==> src/rtl/uart_tx_scheduler_if.sv <==
// uart_tx_scheduler_if: requester, TX-shifter and status signals of the UART TX scheduler
interface uart_tx_scheduler_if #(parameter int NREQ = 4);
  logic [NREQ-1:0] req;
  logic [NREQ*8-1:0] req_data;
  logic [NREQ-1:0] ack;
  logic [3:0] bicS;
  logic clr_err;
  logic [7:0] dataOut;
  logic load;
  logic transmit;
  logic busy;
  logic timeout_err;
  modport master (output req, req_data, bicS, clr_err,
                  input ack, dataOut, load, transmit, busy, timeout_err);
  modport slave (input req, req_data, bicS, clr_err,
                 output ack, dataOut, load, transmit, busy, timeout_err);
endinterface

==> src/rtl/uart_tx_scheduler.sv <==
// uart_tx_scheduler: round-robin sharing of one UART transmitter among NREQ byte producers.
// Define UART_TX_SCHED_FIXED_PRIO_EN for fixed lowest-index-wins priority instead.
module uart_tx_scheduler #(
  parameter int NREQ = 4,
  parameter logic [3:0] BIC_LAST = 4'd10,
  parameter int GAP_CYCLES = 4,
  parameter int TIMEOUT_CYC = 4096
) (
  input logic clock,
  input logic reset,
  uart_tx_scheduler_if.slave bus
);
  localparam int PW = $clog2(NREQ);
  localparam int WW = $clog2(TIMEOUT_CYC) + 1;
  localparam int GW = $clog2(GAP_CYCLES + 1);
  typedef enum logic [2:0] {IDLE, LOAD, ARM, SEND, GAP} state_t;
  state_t state, state_d;
  logic [7:0] data_q, data_d;
  logic load_q, load_d, tx_q, tx_d, busy_q, busy_d, err_q, err_d, err_set, found;
  logic [NREQ-1:0] ack_q, ack_d;
  logic [WW-1:0] wd, wd_d;
  logic [GW-1:0] gap_cnt, gap_d;
  logic [PW-1:0] g;
  logic [PW:0] cand;
`ifndef UART_TX_SCHED_FIXED_PRIO_EN
  logic [PW-1:0] rr_ptr, rr_d;
`endif
  always_comb begin
    found = 1'b0;
    g = '0;
    cand = '0;
    for (int i = 0; i < NREQ; i++) begin
`ifdef UART_TX_SCHED_FIXED_PRIO_EN
      cand = (PW+1)'(i);
`else
      cand = {1'b0, rr_ptr} + (PW+1)'(i);
      cand = cand >= (PW+1)'(NREQ) ? cand - (PW+1)'(NREQ) : cand;
`endif
      if (!found && bus.req[cand[PW-1:0]]) begin
        found = 1'b1;
        g = cand[PW-1:0];
      end
    end
  end
  always_comb begin
    state_d = state;
    data_d = data_q;
    load_d = load_q;
    tx_d = tx_q;
    busy_d = busy_q;
    ack_d = '0;
    wd_d = wd;
    gap_d = gap_cnt;
    err_set = 1'b0;
`ifndef UART_TX_SCHED_FIXED_PRIO_EN
    rr_d = rr_ptr;
`endif
    case (state)
      IDLE: if (found) begin
        state_d = LOAD;
        data_d = bus.req_data[{g, 3'b000} +: 8];
        ack_d[g] = 1'b1;
        load_d = 1'b0;
        busy_d = 1'b1;
`ifndef UART_TX_SCHED_FIXED_PRIO_EN
        rr_d = g == PW'(NREQ-1) ? '0 : g + 1'b1;
`endif
      end
      LOAD: begin
        state_d = ARM;
        load_d = 1'b1;
      end
      ARM: begin
        state_d = SEND;
        tx_d = 1'b1;
        wd_d = '0;
      end
      SEND: if (bus.bicS == BIC_LAST || wd == WW'(TIMEOUT_CYC-1)) begin
        // completion is checked first so a simultaneous timeout is not flagged
        err_set = bus.bicS != BIC_LAST;
        tx_d = 1'b0;
        state_d = GAP;
        gap_d = GW'(GAP_CYCLES);
      end else begin
        wd_d = wd + 1'b1;
      end
      GAP: begin
        gap_d = gap_cnt - 1'b1;
        state_d = gap_cnt == GW'(1) ? IDLE : GAP;
        busy_d = gap_cnt != GW'(1);
      end
      default: state_d = IDLE;
    endcase
    err_d = err_set | (err_q & ~bus.clr_err);
  end
  always_ff @(posedge clock or negedge reset) begin
    if (!reset) begin
      state <= IDLE;
      data_q <= 8'h2D;
      load_q <= 1'b1;
      tx_q <= 1'b0;
      busy_q <= 1'b0;
      err_q <= 1'b0;
      ack_q <= '0;
      wd <= '0;
      gap_cnt <= '0;
`ifndef UART_TX_SCHED_FIXED_PRIO_EN
      rr_ptr <= '0;
`endif
    end else begin
      state <= state_d;
      data_q <= data_d;
      load_q <= load_d;
      tx_q <= tx_d;
      busy_q <= busy_d;
      err_q <= err_d;
      ack_q <= ack_d;
      wd <= wd_d;
      gap_cnt <= gap_d;
`ifndef UART_TX_SCHED_FIXED_PRIO_EN
      rr_ptr <= rr_d;
`endif
    end
  end
  assign bus.dataOut = data_q;
  assign bus.load = load_q;
  assign bus.transmit = tx_q;
  assign bus.busy = busy_q;
  assign bus.timeout_err = err_q;
  assign bus.ack = ack_q;
endmodule

==> src/flat_wrapper.sv <==
// flat-port wrapper written by rule: the top's interface ports become plain ports
module uart_tx_scheduler_flat 
#(
  parameter int NREQ = 4,
  parameter logic [3:0] BIC_LAST = 4'd10,
  parameter int GAP_CYCLES = 4,
  parameter int TIMEOUT_CYC = 4096
)
  (clock, reset, bus_req, bus_req_data, bus_bicS, bus_clr_err, bus_ack, bus_dataOut, bus_load, bus_transmit, bus_busy, bus_timeout_err);
  uart_tx_scheduler_if #(.NREQ(NREQ)) bus_i ();
  input logic clock;
  input logic reset;
  input wire logic [$bits(bus_i.req)-1:0] bus_req;
  input wire logic [$bits(bus_i.req_data)-1:0] bus_req_data;
  input wire logic [$bits(bus_i.bicS)-1:0] bus_bicS;
  input wire logic [$bits(bus_i.clr_err)-1:0] bus_clr_err;
  output wire logic [$bits(bus_i.ack)-1:0] bus_ack;
  output wire logic [$bits(bus_i.dataOut)-1:0] bus_dataOut;
  output wire logic [$bits(bus_i.load)-1:0] bus_load;
  output wire logic [$bits(bus_i.transmit)-1:0] bus_transmit;
  output wire logic [$bits(bus_i.busy)-1:0] bus_busy;
  output wire logic [$bits(bus_i.timeout_err)-1:0] bus_timeout_err;
  assign bus_i.req = bus_req;
  assign bus_i.req_data = bus_req_data;
  assign bus_i.bicS = bus_bicS;
  assign bus_i.clr_err = bus_clr_err;
  assign bus_ack = bus_i.ack;
  assign bus_dataOut = bus_i.dataOut;
  assign bus_load = bus_i.load;
  assign bus_transmit = bus_i.transmit;
  assign bus_busy = bus_i.busy;
  assign bus_timeout_err = bus_i.timeout_err;
  uart_tx_scheduler #(.NREQ(NREQ), .BIC_LAST(BIC_LAST), .GAP_CYCLES(GAP_CYCLES), .TIMEOUT_CYC(TIMEOUT_CYC)) u_core (.clock(clock), .reset(reset), .bus(bus_i));
endmodule
==> config.mk <==
export PLATFORM = asap7
export DESIGN_NAME = uart_tx_scheduler_flat
export DESIGN_NICKNAME = d
export VERILOG_FILES = /design/src/rtl/uart_tx_scheduler_if.sv /design/src/rtl/uart_tx_scheduler.sv /design/src/flat_wrapper.sv
export SDC_FILE = /design/constraint.sdc
export NUM_CORES = 1
export LEC_CHECK = 0
export BUFFER_PORTS_ARGS = -buffer_cell BUFx2_ASAP7_75t_R
export CORE_AREA = 1.2 1.2 9.4 11.2
export CORNER = BC
export CTS_CLUSTER_DIAMETER = 40
export DETAILED_ROUTE_END_ITERATION = 8
export DIE_AREA = 0 0 10.6 12.4
export GPL_ROUTABILITY_DRIVEN = 0
export PLACE_DENSITY = 0.7
export SKIP_LAST_GASP = 1
export SLEW_MARGIN = 20
export SYNTH_ARGS = -nofsm -noshare
export SYNTH_HDL_FRONTEND = slang
export SYNTH_SLANG_ARGS = --single-unit
==> constraint.sdc <==
# times in ps, capacitances in fF
create_clock -name clock -period 300 [get_ports clock]
set_clock_uncertainty 10 [all_clocks]
set_input_delay 45 -clock clock [delete_from_list [all_inputs] [get_ports clock]]
set_output_delay 45 -clock clock [all_outputs]
set_load 2 [all_outputs]
==> results of run 1 <==
-- layout make-up --
| class | count | area, um^2 | share of cell area (%) |
|---|---|---|---|
| clock buffers | 6 | 0.5395 | 1.268 |
| clock inverters | 2 | 0.1604 | 0.3770 |
| inverters | 42 | 1.837 | 4.318 |
| multi-input cells | 170 | 17.86 | 41.98 |
| flip-flops and latches | 37 | 14.03 | 32.97 |
| well taps | 72 | 2.100 | 4.935 |
| tie cells | 37 | 1.618 | 3.804 |
| repair buffers | 60 | 4.403 | 10.35 |
-- final timing paths --
| path | depth (start not counted) | start | end | slack (ps) |
|---|---|---|---|---|
| setup / recovery | 5 | u_core.wd[1]$_DFFE_PN0P_ | u_core.wd[6]$_DFFE_PN0P_ | 47 |
| hold / removal | 3 | bus_clr_err | u_core.bus.timeout_err$_DFF_PN0_ | 9 |
| setup reg to reg | 5 | u_core.wd[1]$_DFFE_PN0P_ | u_core.wd[6]$_DFFE_PN0P_ | 47 |
| hold reg to reg | 2 | u_core.wd[12]$_DFFE_PN0P_ | u_core.wd[12]$_DFFE_PN0P_ | 38 |
| max in group asynchronous | 1 | reset | u_core.bus.dataOut[0]$_DFFE_PN1P_ | 211 |
| min in group asynchronous | 1 | reset | u_core.bus.timeout_err$_DFF_PN0_ | 12 |
-- per-stage QoR --
step           instance area, um^2  hold slack [ps]  setup WS (ps)
6_report                     42.54            9.370          46.89
5_1_grt                      42.54            6.844          39.02
4_1_cts                      42.54            8.849          46.30
3_5_place_dp                 41.84            37.40          51.82
3_3_place_gp                 41.84            36.89          54.67
2_1_floorplan                36.45            9.208          75.43
-- where the power goes --
part | total, mW | internal [mW] | switching (mW)
Sequential | 0.262 | 0.218 | 0.0446
Combinational | 0.388 | 0.192 | 0.196
Clock | 0.106 | 0.0415 | 0.0645
Total | 0.757 | 0.452 | 0.305
-- metal layers --
layer  global-route usage, %  vias to the layer above  routed length [um]
M1                         -                     1097                   -
M2                     12.04                     1464                 223
M3                     14.17                      152                 348
M4                     3.429                       24                  80
M5                     2.260                        0                  24
M6                         0                        0                   0
M7                         0                        -                   0
-- logic make-up after synthesis --
kind of cell | Yosys count
simple gates | 72
other cells | 1
compound gates | 98
flops | 37
buf+inv | 55
-- placed cells by master (no fill, tap or decap), drive strengths merged, types with 11 or more instances in the layout --
master,count
OR4,11
OA211,37
BUF,66
AO21,25
NAND2,12
DFFASRHQN,37
INV,44
TIEHI,37
AND3,15
OR3,11
-- critical path, cell delays in order, from the launching register on --
cell and delay, ps:
DFFASRHQNx1 63, OR4x2 43, OR3x2 30, OA211x2 41, OA211x2 36, AO221x2 25
-- state kept, by name, summed over array words and instances, names as in the netlist --
| name | count |
|---|---|
| u_core.bus.transmit | 1 |
| u_core.bus.dataOut | 8 |
| u_core.bus.load | 1 |
| u_core.gap_cnt | 3 |
| u_core.bus.ack | 4 |
| u_core.state | 3 |
| u_core.rr_ptr | 2 |
| u_core.bus.timeout_err | 1 |
| u_core.wd | 13 |
| u_core.bus.busy | 1 |
==> impl_metrics.csv, run 1 <==
group,metric,value,unit
die,die_w,10.60,um
clock_tree,cts_buffers,5,
grt,grt_use_total,6.530,%
pwr,vdd_ir_drop_max,4.026,mV
clock_tree,htree_levels,2,
logic_synthesis,synthTopCellsByCount,"INVx1, DFFASRHQNx1, OA211x2",
setup_path,cp_max_fo,18,
finish,fill_cells,454,
sta,hold_viol_final,0,
clock_tree,cts_tree,"done",
clock_tree,cts_hold_buf,0,
finish,utilization,53.68,%
drt,routed_wirelength,676,um
setup_path,path_class,"flop to flop",
drt,firstDrtPassIters,4,
pwr,p_per_area,17790,mW/mm^2
clock_tree,cts_sinks,37,
finish,fin_nets,396,
setup_path,cp-start-kind,"flop",
clock_tree,clk_path_buf_depth,2,
sta,period_minus_slack,253.1,ps
logic_synthesis,syn_inst,263,
clock_tree,cts_setup_buffers,0,
logic_synthesis,post-synth-top-count-cell,"INVx1",
sta,slew_headroom,59.99,%
logic_synthesis,synth_comb_area_leader,"compound AO/OA/AOI/OAI gates",
logic_synthesis,synth_area,34.88,um^2
die,coreArea,79.26,um^2
outcome,outcome,"complete, no violations",
logic_synthesis,ys.warnings.count,1,
logic_synthesis,yosys.area_share.simple,19.31,%
setup_path,arrival,278,ps
logic_synthesis,synth_xor_area_share,0,%
logic_synthesis,ys_top_cells_by_area,"DFFASRHQNx1, OA211x2, AO21x1",
clock_tree,root_buffer,"BUFx2",
logic_synthesis,synth_seq_cells,37,
drt,drc_errors,0,
sta,final_max_slew_viol_count,0,
logic_synthesis,syn_avg_cell_area,0.1326,um^2
sta,rsz0062_at_grt,"false",
sta,setup_tns,0,ps
setup_path,cp.required,325,ps
die,start_util,44.00,%
logic_synthesis,netlist.area_leader.share,40.22,%
finish,syn2layout_area_growth,21.99,%
pwr,leakagePower,19.57,nW
grt,grt_max_degree,38,
grt,gr-total-overflow,0,
die,die-area,131.4,um^2
placement,placed_cells,418,
drt,detail_route.wl_per_cell,1.587,um
die,die_height,12.40,um
sta,max_freq,3951,MHz
clock_tree,clock_latency,39,ps
placement,port_buffers,58,
drt,drt_iter0_markers,85,
grt,grt_pass1_wl,1132,um
grt,first_global_vias,2615,
drt,antenna_left,0,
sta,finalSetupViolCount,0,
die,row_count,36,
sta,layout_worst_path_cycle_share,84.37,%
logic_synthesis,ys_seq_area_share,40.22,%
logic_synthesis,synth_cell_types,30,
clock_tree,clk_pin_slew,27,ps
drt,via_per_inst,6.425,
finish,drive_gt1_share,37.01,%
sta,worstMarginPinSlew,128.0,ps
placement,dp_hpwl,549.9,um
logic_synthesis,synth_compound_area_share,31.90,%
drt,num_vias,2737,
run,drv_cap,0,
hold_path,hp-class,"input pin to flop",
setup_path,end_kind,"flop",
logic_synthesis,synth-adder-area-share,0,%
logic_synthesis,yosysTopAreaCell,"DFFASRHQNx1",
logic_synthesis,async_flop_share,100.0,%
finish,fin_cells,426,
logic_synthesis,synth_top_flop_cell,"DFFASRHQNx1",
die,io_pins,59,
pwr,fin_total_pwr,0.7567,mW
clock_tree,post_cts_resized,0,
finish,n_antenna_cell,0,
Power figures use the tool's default switching activity.
==> run 2: changes to the inputs <==
- PLACE_DENSITY: 0.7 -> 0.72
- clock period: 300 -> 230 ps (I/O delays scaled with it)
==> impl_metrics.csv, run 2 (synthesized netlist as in run 1, its figures left out) <==
group,metric,value,unit
setup_path,worstPathCellList,"OR4x2, OR3x2, OA21x2, OAI21x1, AO221x2",
sta,max_freq,4496,MHz
clock_tree,cts_buffers,5,
clock_tree,htree_levels,2,
sta,hold_viol_final,0,
clock_tree,cts_setup_buffers,0,
grt,use_m4,3.151,%
drt,num_vias,2818,
sta,layout_worst_path_cycle_share,96.70,%
clock_tree,clk_pin_slew,25,ps
placement,placed_cells,433,
clock_tree,root_buffer,"BUFx2",
placement,port_buffers,58,
setup_path,arrival,238,ps
setup_path,cp_max_fo,10,
clock_tree,cts_sinks,37,
pwr,vdd_ir_drop_max,5.799,mV
finish,utilization,55.37,%
sta,hold_slack,3.635,ps
die,coreArea,79.26,um^2
finish,final_common_cell,"BUFx2",
sta,rsz0062_at_grt,"false",
setup_path,path_class,"flop to flop",
grt,grt_max_degree,38,
sta,worstMarginPinSlew,126.9,ps
grt,grt_use_total,6.845,%
finish,final_cell_mix,"BUFx2, INVx1, OA211x2, DFFASRHQNx1, TIEHIx1",
setup_path,cp.required,245,ps
die,die_w,10.60,um
finish,largest-register,"u_core.wd",
outcome,outcome,"complete, no violations",
finish,n_antenna_cell,0,
drt,via_per_inst,6.376,
setup_path,reg2regPathDepth,5,
clock_tree,post_cts_resized,0,
finish,fill_cells,450,
finish,drive_gt1_share,39.73,%
finish,post-route-cell-area,43.89,um^2
pwr,p_per_area,23070,mW/mm^2
drt,drt_iter0_markers,92,
placement,dpl_cell_area,43.22,um^2
setup_path,crit_family,"compound AO/OA/AOI/OAI gates",
clock_tree,clk_path_buf_depth,2,
setup_path,r2r_end,"u_core.wd[6]$_DFFE_PN0P_",
drt,detail_route.wl_per_cell,1.588,um
setup_path,reg2reg_from,"u_core.wd[3]$_DFFE_PN0P_",
sta,finalSetupViolCount,0,
finish,fin_cells,442,
setup_path,crit_buf_inv,0,
finish,syn2layout_area_growth,25.84,%
die,die-area,131.4,um^2
drt,drc_errors,0,
setup_path,rrSetupSlack,8,ps
grt,first_global_vias,2777,
sta,setup_tns,0,ps
die,die_height,12.40,um
clock_tree,clock_latency,39,ps
grt,grt_use_m2,12.55,%
clock_tree,cts_hold_buf,1,
sta,period_minus_slack,222.4,ps
grt,gr-total-overflow,0,
grt,grtUsagem3,15.26,%
sta,final_max_slew_viol_count,0,
drt,routed_wirelength,702,um
drt,firstDrtPassIters,4,
grt,gr-max-usage-layer,"M3",
pwr,leakagePower,21.30,nW
finish,fin_nets,412,
setup_path,crit_slowest_cell,"DFFASRHQNx1",
finish,largest_reg_flops,13,
die,start_util,44.00,%
clock_tree,cts_tree,"done",
setup_path,cp_slowest_stage_delay,46,ps
drt,antenna_left,0,
grt,grt_pass1_wl,1191,um
run,drv_cap,0,
hold_path,hp-class,"input pin to async pin",
die,row_count,36,
die,io_pins,59,
setup_path,end_kind,"flop",
setup_path,cp-start-kind,"flop",
setup_path,startpoint,"u_core.wd[3]$_DFFE_PN0P_",
placement,dp_hpwl,571.5,um
sta,slew_headroom,60.36,%
-- run 2: cell count changes in the layout (fill, tap and decap cells not counted) --
cell,change
INVx3,-1
BUFx8,-1
BUFx2,+3
BUFx6f,+1
BUFx3,+14
-- run 2: routing by layer --
layer,wire [um],vias up
M2,232,1508
M6,0,0
M4,77,26
M5,25,0
M3,366,155
M1,-,1129
M7,0,-
-- run 2: through the flow --
stage | worst slack, ps | total power [mW]
detailed placement | 12.84 | 0.8962
finish | 7.581 | 1.012
CTS | 7.758 | 1.017
floorplan | 5.430 | 0.7861
global route | 1.654 | 1.054
global placement | 12.68 | 0.8924
-- run 2: final cells by class --
cell class	count	area [um^2]	area share (%)
tie cells	37	1.618	3.688
flip-flops and latches	37	14.03	31.96
well taps	72	2.100	4.784
inverters	42	1.837	4.186
multi-input cells	170	17.86	40.70
clock inverters	1	0.08748	0.1993
repair buffers	76	5.847	13.32
clock buffers	7	0.5103	1.163
-- run 2: report_power, final --
group	switching [mW]	total [mW]	internal, mW	leakage (nW)
Clock	0.0803	0.124	0.0432	0.370
Sequential	0.0398	0.324	0.284	4.09
Combinational	0.283	0.565	0.282	16.8
Total	0.403	1.01	0.609	21.3
-- run 2: worst max path at each step --
stage	depth (start not counted)	end
3_3_place_gp	5	u_core.bus.dataOut[2]$_DFFE_PN1P_
2_1_floorplan	7	u_core.wd[6]$_DFFE_PN0P_
4_1_cts	5	u_core.wd[6]$_DFFE_PN0P_
3_5_place_dp	5	u_core.wd[6]$_DFFE_PN0P_
6_report	5	u_core.wd[6]$_DFFE_PN0P_
5_1_grt	5	u_core.bus.dataOut[2]$_DFFE_PN1P_
==> run 3: changes to the inputs <==
==> constraint.sdc (replaced) <==
# times in ps, capacitances in fF
create_clock -name clock -period 230 [get_ports clock]
set_clock_uncertainty 10 [all_clocks]
set_input_delay 46 -clock clock [delete_from_list [all_inputs] [get_ports clock]]
set_output_delay 46 -clock clock [all_outputs]
set_load 2 [all_outputs]
==> impl_metrics.csv, run 3 (synthesized netlist as in run 1, its figures left out) <==
group,metric,value,unit
outcome,outcome,"complete, no violations",
setup_path,path_class,"flop to flop",
finish,fin_nets,411,
sta,period_minus_slack,225.2,ps
drt,num_vias,2821,
clock_tree,cts_buffers,5,
grt,grt_use_total,6.724,%
sta,final.setup.worst_slack,4.815,ps
sta,hold_slack,0.9857,ps
finish,largest-register,"u_core.wd",
pwr,pwr-share-seq,31.4,%
clock_tree,cts_setup_buffers,0,
setup_path,crit_slowest_cell,"DFFASRHQNx1",
pwr,p_per_area,23640,mW/mm^2
sta,max_freq,4441,MHz
drt,routed_wirelength,705,um
grt,first_global_vias,2751,
die,start_util,44.00,%
die,die_w,10.60,um
setup_path,cp_max_fo,17,
grt,gr-total-overflow,0,
drt,detail_route.wl_per_cell,1.599,um
pwr,switching_share,39.76,%
die,die_height,12.40,um
pwr,vdd_ir_drop_max,7.074,mV
drt,m2Wirelength,234,um
drt,drc_errors,0,
die,coreArea,79.26,um^2
clock_tree,clk_path_buf_depth,2,
sta,hold_viol_final,0,
clock_tree,root_buffer,"BUFx2",
sta,finalSetupViolCount,0,
drt,route.m4.wl,75,um
setup_path,path_common_cell,"OA211x2",
sta,worstMarginPinSlew,91.17,ps
pwr,leakagePower,21.39,nW
finish,syn2layout_area_growth,26.26,%
run,drv_cap,0,
setup_path,worstPathCellList,"OAI21x1, AO221x1, OA211x2, OR4x1, OA211x2",
drt,dr_wl_m3,370,um
setup_path,cp-start-kind,"flop",
setup_path,arrival,253,ps
finish,drive_gt1_share,39.30,%
die,die-area,131.4,um^2
drt,drt_iter0_markers,128,
grt,grt_pass1_wl,1178,um
finish,final_common_cell,"BUFx2",
finish,largest_reg_flops,13,
pwr,p_sw,0.4139,mW
sta,slew_headroom,71.51,%
sta,layout_worst_path_cycle_share,97.91,%
setup_path,end_kind,"flop",
drt,firstDrtPassIters,4,
die,io_pins,59,
pwr,combPwrFrac,53.7,%
clock_tree,clock_latency,40,ps
grt,grt_max_degree,26,
clock_tree,post_cts_resized,0,
finish,final_cell_mix,"BUFx2, INVx1, OA211x2, DFFASRHQNx1, TIEHIx1",
pwr,clockPowerShare,14.9,%
setup_path,cp_slowest_stage_delay,59,ps
sta,rsz0062_at_grt,"false",
sta,setup_tns,0,ps
clock_tree,htree_levels,2,
pwr,internal-power,0.6270,mW
finish,utilization,55.56,%
drt,via_per_inst,6.397,
pwr,fin_total_pwr,1.041,mW
clock_tree,clk_pin_slew,28,ps
finish,n_antenna_cell,0,
setup_path,cp.required,257,ps
clock_tree,cts_sinks,37,
clock_tree,cts_hold_buf,0,
sta,final_max_slew_viol_count,0,
drt,antenna_left,0,
die,row_count,36,
placement,port_buffers,58,
placement,dp_slack,6.516,ps
placement,dp_hpwl,566.1,um
clock_tree,cts_tree,"done",
hold_path,hp-class,"input pin to async pin",
==> run 3: power groups by stage <==
stage	clock network (mW)	logic, mW	registers, mW
final	0.155	0.559	0.327
after floorplan	0	0.457	0.329
after global placement	0	0.553	0.333
after global routing	0.165	0.587	0.332
after CTS	0.157	0.558	0.328
after detailed placement	0	0.557	0.334
==> run 3: worst max-delay path: cells and delay by family, from the launching register on <==
| kind | cells | cell delay [ps] |
|---|---|---|
| and+or+nand+nor | 1 | 25 |
| DFF | 1 | 59 |
| AOI/OAI and AO/OA | 4 | 125 |
==> run 3: worst paths after layout <==
| check | start | endpoint | slack (ps) | cells after the start |
|---|---|---|---|---|
| max | u_core.rr_ptr[1]$_DFFE_PN0P_ | u_core.bus.dataOut[6]$_DFFE_PN0P_ | 5 | 5 |
| min | reset | u_core.bus.timeout_err$_DFF_PN0_ | 1 | 1 |
| max reg2reg | u_core.rr_ptr[1]$_DFFE_PN0P_ | u_core.bus.dataOut[6]$_DFFE_PN0P_ | 5 | 5 |
| min reg2reg | u_core.wd[12]$_DFFE_PN0P_ | u_core.wd[12]$_DFFE_PN0P_ | 37 | 2 |
| max in group asynchronous | reset | u_core.wd[7]$_DFFE_PN0P_ | 151 | 2 |
| min in group clock | bus_clr_err | u_core.bus.timeout_err$_DFF_PN0_ | 10 | 3 |
==> run 3: final cells by class <==
class | count | area, um^2
fillers | 452 | 35.23
multi-input cells | 171 | 17.98
flip-flops and latches | 37 | 14.03
repair buffers | 74 | 5.686
well taps | 72 | 2.100
inverters | 42 | 1.837
tie cells | 37 | 1.618
clock buffers | 6 | 0.5978
clock inverters | 2 | 0.1895
==> run 3: per-stage QoR <==
step,instance area (um^2),instances
floorplan,36.45,299
global placement,43.13,432
detailed placement,43.13,432
CTS,43.92,440
global route,44.03,441
finish,44.03,441
==> run 3: per-layer routing <==
metal / vias to the layer above / GRT usage [%] / part of all wire [%]
M1: 1129 / - / -
M2: 1510 / 12.99 / 33
M3: 155 / 14.62 / 52
M4: 27 / 2.873 / 11
M5: 0 / 2.292 / 3.5
M6: 0 / 0 / 0
M7: - / 0 / 0
